==> src/rtl/thermo_pkg.sv <==
// Shared definitions for the thermometer encode/decode blocks.
//   N_BITS       binary code width
//   THERMO_W     thermometer width, 2**N_BITS-1
//   ramp_state_t ramp FSM states
//   bin2thermo   binary level -> thermometer code, (1<<level)-1
package thermo_pkg;

    localparam int unsigned N_BITS   = 4;
    localparam int unsigned THERMO_W = (1 << N_BITS) - 1;

    typedef enum logic [0:0] {
        StIdle,
        StRamp
    } ramp_state_t;

    function automatic logic [THERMO_W-1:0] bin2thermo(input logic [N_BITS-1:0] lvl);
        logic [THERMO_W:0] one_hot;
        logic [THERMO_W:0] mask;
        one_hot      = '0;
        one_hot[lvl] = 1'b1;
        // One-hot at bit lvl minus one leaves ones in bits [lvl-1:0].
        mask = one_hot - {{THERMO_W{1'b0}}, 1'b1};
        return mask[THERMO_W-1:0];
    endfunction

endpackage

==> src/rtl/bin_to_thermo.sv <==
// Purely combinational binary-to-thermometer encoder.
//   bin     binary level, 0..THERMO_W
//   thermo  thermometer code, bits [bin-1:0] set
module bin_to_thermo
    import thermo_pkg::*;
(
    input  logic [N_BITS-1:0]   bin,
    output logic [THERMO_W-1:0] thermo
);

    always_comb begin
        thermo = bin2thermo(bin);
    end

endmodule

==> src/rtl/thermo_ramp_encoder.sv <==
// Slew-limited binary-to-thermometer encoder. Accepts a binary target over
// valid/ready and walks the registered thermometer output toward it one level
// per clock, so exactly one thermometer bit toggles per cycle.
//   clk       rising-edge clock
//   rst       synchronous active-high reset
//   in_valid  in_bin holds a new target
//   in_ready  target can be accepted this cycle (state IDLE)
//   in_bin    binary target level
//   thermo    registered thermometer code, equal to (1<<level)-1
//   level     current binary level
//   busy      ramp in progress
//   done      one-cycle pulse when level reaches the accepted target
module thermo_ramp_encoder
    import thermo_pkg::*;
(
    input  logic                clk,
    input  logic                rst,
    input  logic                in_valid,
    output logic                in_ready,
    input  logic [N_BITS-1:0]   in_bin,
    output logic [THERMO_W-1:0] thermo,
    output logic [N_BITS-1:0]   level,
    output logic                busy,
    output logic                done
);

    ramp_state_t          state_q, state_d;
    logic [N_BITS-1:0]    level_q, level_d;
    logic [N_BITS-1:0]    target_q, target_d;
    logic [THERMO_W-1:0]  thermo_q, thermo_d;
    logic                 done_q, done_d;

    // Thermometer code is derived from the next level so it moves in the same
    // edge as level and cannot drift from it.
    bin_to_thermo u_bin_to_thermo (
        .bin    (level_d),
        .thermo (thermo_d)
    );

    always_comb begin
        state_d  = state_q;
        level_d  = level_q;
        target_d = target_q;
        done_d   = 1'b0;

        unique case (state_q)
            StIdle: begin
                if (in_valid) begin
                    target_d = in_bin;
                    if (in_bin == level_q) begin
                        done_d = 1'b1;
                    end else begin
                        state_d = StRamp;
                    end
                end
            end
            StRamp: begin
                // Entering RAMP guarantees target != level, so no wrap can occur.
                if (target_q > level_q) begin
                    level_d = level_q + 1'b1;
                end else begin
                    level_d = level_q - 1'b1;
                end
                if (level_d == target_q) begin
                    state_d = StIdle;
                    done_d  = 1'b1;
                end
            end
            default: state_d = StIdle;
        endcase
    end

    always_ff @(posedge clk) begin
        if (rst) begin
            state_q  <= StIdle;
            level_q  <= '0;
            target_q <= '0;
            thermo_q <= '0;
            done_q   <= 1'b0;
        end else begin
            state_q  <= state_d;
            level_q  <= level_d;
            target_q <= target_d;
            thermo_q <= thermo_d;
            done_q   <= done_d;
        end
    end

    assign in_ready = (state_q == StIdle);
    assign busy     = (state_q == StRamp);
    assign thermo   = thermo_q;
    assign level    = level_q;
    assign done     = done_q;

endmodule

==> config.mk <==
export PLATFORM = ihp-sg13g2
export DESIGN_NAME = thermo_ramp_encoder
export DESIGN_NICKNAME = d
export VERILOG_FILES = /design/src/rtl/thermo_pkg.sv /design/src/rtl/bin_to_thermo.sv /design/src/rtl/thermo_ramp_encoder.sv
export SDC_FILE = /design/constraint.sdc
export NUM_CORES = 1
export LEC_CHECK = 0
export BUFFER_PORTS_ARGS = -buffer_cell sg13g2_buf_2
export CORE_MARGIN = 22
export CORE_UTILIZATION = 60
export DETAILED_ROUTE_END_ITERATION = 12
export PLACE_DENSITY = 0.91
export SETUP_SLACK_MARGIN = 0.1
export SYNTH_ARGS = -nofsm -noshare
export SYNTH_HDL_FRONTEND = slang
export SYNTH_SLANG_ARGS = --single-unit
==> constraint.sdc <==
create_clock -name clk -period 3.2 [get_ports clk]
set_input_delay 0.96 -clock clk [delete_from_list [all_inputs] [get_ports clk]]
set_output_delay 0.96 -clock clk [all_outputs]
set_load 0.05 [all_outputs]
# After elaboration in Yosys (flattened, before gate mapping)

Cells that the tools add are included.

Bits in latches: 0
RAM bits: 0
Input port bits: 7
Memories: 0
Output and inout port bits: 22
Memory bits (read-only): 0
Register bits: 25
Word-level logic and storage cells: 29

Shift-type cells: 0
Div/mod/pow operators: 0
$lt $le $gt $ge: 3
Multiplexer cells: 13
$add $sub $neg: 3
Bitwise logic cells: 1
Equality and inequality tests: 2
Multipliers: 0
Reductions and logical operators: 2

Operators by type and width:

| operator                | number |
|---|---|
| $sub A15 B1 Y15 const B | 1 |
| $mux W4                 | 3 |
| $eq A4 B4 Y1            | 2 |
| $mux W1                 | 7 |
| $lt A4 B5 Y1 const B    | 1 |
| $add A4 B1 Y4 const B   | 1 |
| $demux W1 S4            | 1 |
| $ge A4 B1 Y1 const B    | 1 |
| $gt A4 B4 Y1            | 1 |
| $pmux W1 S2             | 2 |
| $sub A4 B1 Y4 const B   | 1 |
| $reduce_and A2 Y1       | 1 |
| $logic_and A1 B1 Y1     | 1 |
| $not A1 Y1              | 1 |

# Longest topological paths before layout

Gate-level depths: netlist (run 1).

Depth in word-level cells: 9
Gate-level depth with buffers: 9
Mapped depth without buffers: 8

# Modules after synthesis

From an unflattened synthesis (run 1), not the netlist that was laid out.

Cell total of the unflattened synthesis: 184
Area, all modules: 2748.7 um2

Modules (own cells, without submodules):

| module              | sequential area each (um2) | cells each | area an instance (um2) | times used |
|---|---|---|---|---|
| thermo_ramp_encoder | 1224.7                     | 159        | 2527.4                 | 1 |
| bin_to_thermo       | 0.0                        | 25         | 221.4                  | 1 |

# Worst setup path before layout (run 1)

OpenSTA, ideal clock, no wires.

Path type: flip-flop to output port
Start: register state_q, in the netlist busy
End: output in_ready
Cell stages (with the launch flop): 3
Path buffers: 1
Arrival time: 0.603 ns
Path slack: 1.637 ns
Required time: 2.240 ns
Cell sequence: dfrbpq_1 buf_4 inv_2

Cells in the longest elaborated chain, start to end: 1

Ends and longest elaborated chain:

| element                | RTL line                  | RTL |
|---|---|---|
| from (decl)            | thermo_ramp_encoder.sv:27 | `ramp_state_t state_q, state_d;` |
| from (signal assigned) | thermo_ramp_encoder.sv:75 | `state_q <= StIdle;` |
| from (signal assigned) | thermo_ramp_encoder.sv:81 | `state_q <= state_d;` |
| $not A1 Y1 (no line)   | -                         |  |
| to (decl)              | thermo_ramp_encoder.sv:19 | `output logic in_ready,` |

No other way between the ends.

# Final worst setup path (run 1)

Start: register level_q[2], in the netlist level[2]
End: register thermo_q[4], in the netlist thermo[4]

Cells in the longest elaborated chain, start to end: 9
Elaborated cells on any way between the ends: 12
Classes of those cells: add/sub: 3; order compare: 3; mux: 5; reduce/logical: 1

Ends and longest elaborated chain:

| element                                                            | RTL line                  | RTL |
|---|---|---|
| from (decl)                                                        | thermo_ramp_encoder.sv:28 | `logic [N_BITS-1:0] level_q, level_d;` |
| from (signal assigned)                                             | thermo_ramp_encoder.sv:82 | `level_q <= level_d;` |
| $sub A4 B1 Y4, or another cell as far along                        | thermo_ramp_encoder.sv:62 | `level_d = level_q - 1'b1;` |
| $mux W4                                                            | thermo_ramp_encoder.sv:59 | `if (target_q > level_q) begin` |
| $mux W4                                                            | thermo_ramp_encoder.sv:46 | `unique case (state_q)` |
| $mux W4 *                                                          | thermo_ramp_encoder.sv:46 |  |
| $lt A4 B5 Y1 (implied by the code) or $ge A4 B1 Y1 (tied branches) | thermo_pkg.sv:20          | `one_hot[lvl] = 1'b1;` |
| $logic_and A1 B1 Y1 (implied by the code)                          | thermo_pkg.sv:20          |  |
| $mux W1 (implied by the code)                                      | thermo_pkg.sv:20          |  |
| $demux W1 S4 *                                                     | thermo_pkg.sv:20          |  |
| $sub A15 B1 Y15 *                                                  | thermo_pkg.sv:22          | `mask = one_hot - {{THERMO_W{1'b0}}, 1'b1};` |
| to (signal assigned)                                               | thermo_ramp_encoder.sv:84 | `thermo_q <= thermo_d;` |
| to (decl)                                                          | thermo_ramp_encoder.sv:30 | `logic [THERMO_W-1:0] thermo_q, thermo_d;` |

Mark *: on every way between the ends. The rest lies on a longest branch, timed or not. The select of a mux whose other input is x is not followed.
A chain may end at the register's enable or synchronous reset.

==> results of run 1 <==
[cell usage after synthesis (all sizes together)]
cell         count  share of area
xnor2           10          0.054
buf             10          0.059
nand2b           8          0.029
o21ai           14          0.047
a221oi           3          0.016
nor2            13          0.035
a22oi            2         0.0081
and4             1         0.0061
a21o             3          0.014
nand3b           1         0.0047
nand2           12          0.032
and2             3          0.011
nor3             5          0.017
inv              9          0.024
dfrbpq          24           0.44
dlygate4sd2      1         0.0054
or2              3          0.010
nand4            4          0.016
a21oi           17          0.058
mux2             2          0.015
nor4             4          0.024
and3             3          0.014
nand3            6          0.020
nor2b           10          0.037
tiehi            1         0.0027
[cells in the final DEF (no fill, tap or decap), types with 3 or more instances in the layout]
master	n
buf_2	33
dfrbpq_1	24
tiehi	24
a21oi_1	17
o21ai_1	14
buf_1	14
nor2_1	13
nand2_1	12
xnor2_1	10
nor2b_1	8
nand2b_1	7
inv_1	6
nand3_1	6
nor3_1	5
nand4_1	4
a221oi_1	3
and3_1	3
or2_1	3
a21o_1	3
[power by group through the flow]
stage          clock, mW  combinational [mW]  sequential [mW]
4_1_cts           0.0928               0.415            0.505
2_1_floorplan          0               0.232            0.604
3_3_place_gp           0               0.396            0.510
3_5_place_dp           0               0.414            0.512
6_report          0.0897               0.416            0.505
5_1_grt            0.102               0.447            0.508
[stage by stage]
step / power, mW / instance area, um2 / utilization / hold slack (ps)
2_1_floorplan: 0.836 / 2850 / - / 291
3_3_place_gp: 0.906 / 3030 / 0.707 / 329
3_5_place_dp: 0.927 / 3030 / 0.707 / 341
4_1_cts: 1.01 / 3080 / 0.717 / 357
5_1_grt: 1.06 / 3080 / 0.717 / 376
6_report: 1.01 / 3080 / 0.717 / 361
[flip-flops by register name, indices dropped and copies added, names as in the netlist]
name	flops
busy	1
thermo	14
level	4
target_q	4
done	1
[layout make-up]
class	count	area (um2)
clock buffer	5	45.4
fill	211	1210
inverter	9	65.3
multi-input combinational	124	1260
sequential	24	1180
tie	24	174
timing repair buffer	42	356
[worst reg2reg max path, delay by kind of cell, from the launching register on]
kind	cells	stage delay (ps)
simple gates	3	390
compound gates	3	790
buf+inv	3	400
flops	1	270
[path summary, 6_finish.rpt]
| kind | endpoint | slack (ps) | cells after the start |
|---|---|---|---|
| setup / recovery | thermo[4] | 1220 | 9 |
| hold / removal | target_q[0] | 360 | 2 |
| setup reg to reg | thermo[4] | 1220 | 9 |
| hold reg to reg | target_q[0] | 360 | 2 |
[cell families after synthesis]
kind of cell | count (synthesis) | synth area share
AND/OR/NAND/NOR | 73 | 0.257
other | 1 | 0.00271
buffers and inverters | 20 | 0.0887
flip-flops | 24 | 0.439
XOR/XNOR | 10 | 0.0542
AO/OA/AOI/OAI | 39 | 0.144
multiplexers | 2 | 0.0149
[per-layer routing]
layer	share of wire	routed length, um	global-route usage	vias to the layer above
Metal4	0.086	467	0.0107	2
Metal2	0.52	2810	0.170	595
Metal5	0.00055	3	0	-
Metal1	-	-	-	688
Metal3	0.39	2130	0.0861	75
==> results.ini, run 1 <==
[timing]
worst_pin_slew_ps=367
period_share=0.618
drv_slew=0
setup_viol=0
rsz0062_at_grt=no
drv_fanout=0
fmax_mhz=506
fin_ws_ps=1220
min_period_ps=1980
fin_tns_setup_ps=0
hold_viol_final=0
max_slew_margin=0.854
final.setup_skew_ps=8.94

[job]
drv_cap=0

[route]
drc=0
wirelength_um=5410
vias=1360
drtPass1Iterations=4
wl_per_cell_um=23.7
drtIter0Drc=122
vias_per_cell=5.96
drt.antenna.violating_nets=0

[grt]
overflow=0
grt_pass1_vias=1351
grt_pass1_wl_um=8630
antenna_found_initial=0
track_usage=0.0637
grt_max_degree=9

[clock_tree]
cts_resized=0
cts_tree=done
root_buffer=buf_2
cts.path.max_buffers=2
cts_buffers=5
cts_setup_buffers=0
cts.sink_count=24
ctsHoldBuffers=0
cts.clk_slew.worst_paths_ps=70
insertion_delay_ps=200
htree_levels=2

[synth]
synth.avg_cell_area_um2=15.9
synthesis.area_um2=2680
ys_types=34
ys_warn_count=1
synth_cells=169
yosysSeqAreaShare=0.439
synth_seq_cells=24

[critical_path]
setup.worst_path.start_class=flop
cp_slowest_stage_delay_ps=340
r2r_start=level[2]
cp-startpoint=level[2]
critPathMaxFanout=7
critPathCaptureType=flop
critical_path_buf_inv_count=3
crit_family=compound AO/OA/AOI/OAI gates
path_class=flop to flop
cp_data_required_time_ps=3280
cp.arrival_ps=2060
worstPathCellList=buf_1 > inv_8 > a221oi_1 > o21ai_1 > nor4_2 > nor2b_2 > buf_1 > o21ai_1 > nor2b_1
slowest_stage=a221oi_1

[floorplan]
coreArea_um2=4290
initial_core_util=0.625
die-area_um2=12300
ios=29
nWellTaps=0
die_y_um=111
die_w_um=111
rows=17

[pwr]
power.share.switching=0.350
p_seq_frac=0.500
power.switching_uw=353
power.density_nw_per_um2=329
p_int_uw=657
ir_drop_mv=2.35
p_leak_nw=90.1
combPwrFrac=0.411
clkPwrFrac=0.089

[placement]
dp_cells=223
hpwlAfterDp_um=4420
gp_congestion=0.537
dp_worst_setup_slack_ps=1300
io_buffers=28

[min_path]
hp-start=target_q[0]
worstHoldPathType=flop to flop

[status]
status=finished clean

[final_layout]
syn2layout_area_growth_pct=14.8
diodes=0
layout.nets=237
layout-drive-gt1-share=0.197
final_cells=228

(Power assumes the default switching activity.)
==> run 2: changes to the inputs <==
--- a/config.mk
+++ b/config.mk
@@ -7,9 +7,9 @@
 export LEC_CHECK = 0
 export BUFFER_PORTS_ARGS = -buffer_cell sg13g2_buf_2
 export CORE_MARGIN = 22
-export CORE_UTILIZATION = 60
+export CORE_UTILIZATION = 56
 export DETAILED_ROUTE_END_ITERATION = 12
-export PLACE_DENSITY = 0.91
+export PLACE_DENSITY = 0.86
 export SETUP_SLACK_MARGIN = 0.1
 export SYNTH_ARGS = -nofsm -noshare
 export SYNTH_HDL_FRONTEND = slang
==> constraint.sdc (replaced) <==
create_clock -name clk -period 2 [get_ports clk]
set_input_delay 0.6 -clock clk [delete_from_list [all_inputs] [get_ports clk]]
set_output_delay 0.6 -clock clk [all_outputs]
set_load 0.05 [all_outputs]
==> run 2 against run 1 <==
Count of clock-buffer cells in the layout unchanged. Design area rose by 0.24%. Die area is 4.3% higher. Utilization shrank 5.7 points. Maximum frequency rose by 15%. Total power rose by 58%. Clock skew hardly changed. Non-clock buffer count grew 1. Wire length is 11% lower. Sequential share of layout area fell by 0.090 points. Final cell count rose by 0.44%. Highest routed layer is now Metal4.
==> results.ini, run 2 (synthesis results as in run 1) <==
[status]
status=finished clean

[route]
drc=0  ; unchanged
vias=1288  ; -5.3%
wl_per_cell_um=21.1  ; -11%
wirelength_um=4820  ; -11%
vias_per_cell=5.62  ; -5.7%
drt.antenna.violating_nets=0  ; unchanged
drtPass1Iterations=4  ; unchanged
drtIter0Drc=101  ; -17%

[timing]
period_share=0.863  ; +0.245
drv_fanout=0  ; unchanged
fmax_mhz=579  ; +15%
max_slew_margin=0.839  ; -0.0147
min_period_ps=1730  ; -251 ps
fin_ws_ps=274  ; -949 ps
hold_viol_final=0  ; unchanged
final.setup_skew_ps=8.70  ; -0.247 ps
setup_viol=0  ; unchanged
worst_pin_slew_ps=403  ; +36.9 ps
drv_slew=0  ; unchanged
rsz0062_at_grt=no
fin_tns_setup_ps=0  ; unchanged

[final_layout]
layout-drive-gt1-share=0.197  ; -0.000862
fillerInstances=260  ; +23%
syn2layout_area_growth_pct=15.0
final_area_um2=3080  ; +0.24%
ff_latch_area_um2=1180  ; unchanged
largest_reg_flops=14  ; unchanged
final_common_cell=buf_2
layout_common_cells=33 x buf_2, 24 x dfrbpq_1, 24 x tiehi, 17 x a21oi_1, 15 x buf_1
layout.nets=238  ; +0.42%
multi_input_area_um2=1260  ; unchanged
diodes=0  ; unchanged

[floorplan]
die_w_um=113  ; +2.1%
die_y_um=113  ; +2.1%
die-area_um2=12800  ; +4.3%
nWellTaps=0  ; unchanged
initial_core_util=0.574  ; -0.0512
rows=18  ; +1
coreArea_um2=4670  ; +8.9%
ios=29  ; unchanged

[critical_path]
cp.arrival_ps=1790  ; -270 ps
cp-startpoint=target_q[2]
slowest_stage=o21ai_1
path_class=flop to flop
ff2ff_path_depth=8  ; -1
cp_slowest_stage_delay_ps=330  ; about the same
critPathMaxFanout=7  ; unchanged
cp_data_required_time_ps=2060  ; -1220 ps
critPathCaptureType=flop
r2r_start=target_q[2]
worstPathCellList=buf_1 > nor2b_1 > nand2b_1 > o21ai_1 > xnor2_1 > nand2_1 > xnor2_1 > a21oi_1
crit_top_cell=xnor2_1
setup.worst_path.start_class=flop

[min_path]
worstHoldPathType=flop to flop
whs_path_depth=2  ; unchanged
hp-start=target_q[0]

[clock_tree]
cts.sink_count=24  ; unchanged
cts.path.max_buffers=2  ; unchanged
ctsHoldBuffers=0  ; unchanged
cts_resized=0  ; unchanged
cts_tree=done
htree_levels=2  ; unchanged
cts.clk_slew.worst_paths_ps=70  ; about the same
cts_buffers=5  ; unchanged
insertion_delay_ps=200  ; about the same
root_buffer=buf_2
cts_setup_buffers=0  ; unchanged

[placement]
io_buffers=28  ; unchanged
dp_worst_setup_slack_ps=349  ; -952 ps
placedInstanceArea_um2=3040  ; +0.24%
hpwlAfterDp_um=3980  ; -10%
gp_congestion=0.497  ; -7.4%

[pwr]
ir_drop_mv=4.72  ; +100%
power_mw=1.60  ; +58%
p_leak_nw=110  ; +23%
power.density_nw_per_um2=518  ; +58%

[grt]
antenna_found_initial=0  ; unchanged
grt_max_degree=9  ; unchanged
overflow=0  ; unchanged
grt_pass1_wl_um=7730  ; -11%
track_usage=0.0552  ; -0.00845
grt_pass1_vias=1307  ; -3.3%

[job]
drv_cap=0  ; unchanged

==> run 2: through the flow <==
step                       util  hold WS (ps)  instances
after floorplan               -           291        192
after global placement    0.650           321        224
after detailed placement  0.650           330        224
after CTS                 0.660           349        229
after global routing      0.660           370        229
final                     0.660           343        229
==> run 2: where the power goes <==
group	internal, mW	switching, mW
Clock	0.0500	0.0900
Combinational	0.229	0.413
Sequential	0.774	0.0402
Total	1.05	0.543
==> run 2: final cells by class <==
| cell class | instances | area share |
|---|---|---|
| clock buffer | 5 | 0.0147 |
| inverter | 9 | 0.0212 |
| multi-input combinational | 124 | 0.408 |
| sequential | 24 | 0.381 |
| tie | 24 | 0.0565 |
| timing repair buffer | 43 | 0.118 |
==> run 2: path summary, 6_finish.rpt <==
kind,end,slack (ps)
setup / recovery,thermo[0],270
hold / removal,target_q[0],340
setup reg to reg,thermo[0],270
hold reg to reg,target_q[0],340
==> run 2: routing by layer <==
metal	global-route usage	share of wire	wire, um
Metal2	0.154	0.56	2710
Metal3	0.0756	0.38	1840
Metal4	0.00232	0.056	268
Metal5	0	0	0
==> run 2: critical path: cells and delay by family (launching register included) <==
family          cells  cell delay [ps]
xor+xnor            2              400
flops               1              230
simple gates        3              320
buf+inv             1              160
compound gates      2              460
==> run 3: changes to the inputs <==
--- a/config.mk
+++ b/config.mk
@@ -5,11 +5,12 @@
 export SDC_FILE = /design/constraint.sdc
 export NUM_CORES = 1
 export LEC_CHECK = 0
+export ABC_AREA = 1
 export BUFFER_PORTS_ARGS = -buffer_cell sg13g2_buf_2
-export CORE_MARGIN = 22
-export CORE_UTILIZATION = 56
+export CORE_MARGIN = 24
+export CORE_UTILIZATION = 54
 export DETAILED_ROUTE_END_ITERATION = 12
-export PLACE_DENSITY = 0.86
+export PLACE_DENSITY = 0.85
 export SETUP_SLACK_MARGIN = 0.1
 export SYNTH_ARGS = -nofsm -noshare
 export SYNTH_HDL_FRONTEND = slang
==> run 3 against run 2 <==
Synthesized area decreased by 15%. First-iteration DRC count fell by 42%. Register-to-register slack better by 70 ps. Critical path type unchanged. Combinational power shrank 39%. Sequential share of layout area rose by 5.6 points. Maximum frequency rose by 4.1%. Sequential cell count unchanged. Die area shrank 0.15%. Largest power group unchanged. Largest cell class is now flip-flops and latches.
==> results.ini, run 3 <==
[critical_path]
cp.arrival_ps=1720  ; -70 ps
crit_top_cell=nand2_2
critical_path_buf_inv_count=2  ; +1
cp_data_required_time_ps=2060  ; about the same
worstPathCellList=nor2_2 > nand2_2 > nand2_2 > nand2_2 > nand2_2 > inv_2 > nand4_1 > nand2_1 > xnor2_1 > nand2_2 > nand3_1 > nor2_2 > inv_2 > o21ai_1
critPathMaxFanout=8  ; +1
critPathCaptureType=flop
setup.worst_path.start_class=flop
slowest_stage=dfrbpq_1
path_class=flop to flop
crit_family=simple AND/OR/NAND/NOR gates
cp_slowest_stage_delay_ps=320  ; about the same

[pwr]
power_mw=1.30  ; -19%
ir_drop_mv=2.39  ; -49%
p_leak_nw=87.8  ; -20%
power.density_nw_per_um2=482  ; -6.8%

[synth]
synth_common_cells=24 x dfrbpq_1, 17 x nand2_1, 14 x inv_1
synth_xor_area_frac=0.0698  ; +0.0156
synth.area.top_cells=dfrbpq_1 51%, xnor2_1 5.7%, nand2_1 5.4%
synthMuxAreaShare=0  ; -0.0149
synthSimpleGateAreaFrac=0.236  ; -0.0218
ys_warn_count=1  ; unchanged
ys.flop_type=dfrbpq_1
synth_cells=139  ; -18%
synth_seq_cells=24  ; unchanged
synth-compound-area-share=0.0785  ; -0.0650
ys_types=26  ; -24%
synth_top_area_frac=0.514  ; +0.0751
synth.avg_cell_area_um2=16.5  ; +3.8%
synth.largest_area_cell=dfrbpq_1
synth_comb_area_leader=simple AND/OR/NAND/NOR gates
synthesis.area_um2=2290  ; -15%
synth.most_common_cell=dfrbpq_1
yosysSeqAreaShare=0.514  ; +0.0751

[min_path]
worstHoldPathType=flop to flop

[route]
wirelength_um=3950  ; -18%
top_layer=Metal4
drt.antenna.violating_nets=0  ; unchanged
metal3_wirelength_um=1650  ; -11%
drtPass1Iterations=4  ; unchanged
drtIter0Drc=59  ; -42%
vias=950  ; -26%
wl_metal2_um=2190  ; -19%
route.metal4.wl_um=114  ; -57%
wl_per_cell_um=20.5  ; -2.7%
vias_per_cell=4.92  ; -12%
drc=0  ; unchanged

[floorplan]
die_y_um=113  ; about the same
die_w_um=113  ; about the same
ios=29  ; unchanged
rows=16  ; -2
die-area_um2=12800  ; -0.15%
nWellTaps=0  ; unchanged
coreArea_um2=3920  ; -16%
initial_core_util=0.584  ; +0.00998

[final_layout]
fillerInstances=211  ; -19%
ff_latch_area_um2=1180  ; unchanged
layout-drive-gt1-share=0.332  ; +0.135
diodes=0  ; unchanged
syn2layout_area_growth_pct=17.4
multi_input_area_um2=878  ; -30%
largest_reg_flops=14  ; unchanged
layout.nets=202  ; -15%
final_common_cell=buf_2
layout_common_cells=33 x buf_2, 24 x dfrbpq_1, 24 x tiehi, 17 x nand2_1, 14 x inv_1

[placement]
hpwlAfterDp_um=3260  ; -18%
gp_congestion=0.530  ; +6.5%
io_buffers=28  ; unchanged

[timing]
drv_fanout=0  ; unchanged
drv_slew=0  ; unchanged
fin_tns_setup_ps=0  ; unchanged
rsz0062_at_grt=no
period_share=0.830  ; -0.0336
fmax_mhz=603  ; +4.1%
worst_pin_slew_ps=340  ; -63.7 ps
min_period_ps=1660  ; -67.2 ps
max_slew_margin=0.865  ; +0.0254
hold-worst-slack_ps=359  ; +16.9 ps
setup_viol=0  ; unchanged
hold_viol_final=0  ; unchanged
final.setup_skew_ps=8.00  ; -0.694 ps

[grt]
overflow=0  ; unchanged
grt_pass1_wl_um=6420  ; -17%
track_usage=0.0462  ; -0.00903
antenna_found_initial=0  ; unchanged
grt_max_degree=9  ; unchanged
grt_pass1_vias=1038  ; -21%

[clock_tree]
cts.sink_count=24  ; unchanged
cts_tree=done
htree_levels=2  ; unchanged
cts.clk_slew.worst_paths_ps=60  ; about the same
cts_resized=0  ; unchanged
insertion_delay_ps=200  ; about the same
ctsHoldBuffers=0  ; unchanged
cts_buffers=5  ; unchanged
root_buffer=buf_2
cts_setup_buffers=0  ; unchanged
cts.path.max_buffers=2  ; unchanged

[status]
status=finished clean

[job]
drv_cap=0  ; unchanged

[run 3: cell count changes after synthesis, moves of 6 or more]
cell and change:
nand2_2 +10, nor2_1 -6, a21oi_1 -9, nor2b_1 -7, o21ai_1 -8, nor2_2 +10, inv_1 +8
[run 3: final timing paths]
path / startpoint / endpoint / slack (ps) / cells past startpoint
worst max-delay path: level[0] / thermo[10] / 340 / 14
worst min-delay path: target_q[3] / target_q[3] / 360 / 2
worst max register to register: level[0] / thermo[10] / 340 / 14
worst min register to register: target_q[3] / target_q[3] / 360 / 2
[run 3: per-layer routing]
metal,vias up,GRT usage
Metal1,532,-
Metal2,389,0.121
Metal3,29,0.0696
Metal4,0,0
Metal5,-,0
[run 3: cells by family (layout without fill, tap and decap cells)]
kind of cell           count (synthesis)  count (layout)
AO/OA/AOI/OAI                         18              18
XOR/XNOR                              11              11
buffers and inverters                 26              57
flip-flops                            24              24
other                                  1              24
AND/OR/NAND/NOR                       59              59
[run 3: power by group]
part           total (mW)  switching, mW  internal, mW
clock               0.141         0.0911        0.0501
sequential          0.763         0.0276         0.735
combinational       0.392          0.271         0.121
[run 3: area by class of cell]
type | count | share of cell area
flip-flops and latches | 24 | 0.438
multi-input cells | 88 | 0.327
repair buffers | 30 | 0.0999
tie cells | 24 | 0.0648
inverters | 22 | 0.0540
clock buffers | 5 | 0.0169
[run 3: per-stage QoR]
step                      std cells  cell area (um2)  setup slack (ps)  utilization
after global placement          188             2640               469        0.674
after floorplan                 162             2450               498            -
after CTS                       193             2690               341        0.686
after global routing            193             2690               124        0.686
after detailed placement        188             2640               368        0.674
final                           193             2690               341        0.686
[run 3: worst register-to-register path: stages, from the launching register on]
cell and delay [ps]:
dfrbpq_1 320, nor2_2 80, nand2_2 40, nand2_2 50, nand2_2 40, nand2_2 90
inv_2 50, nand4_1 100, nand2_1 60, xnor2_1 100, nand2_2 50, nand3_1 290
nor2_2 130, inv_2 60, o21ai_1 40
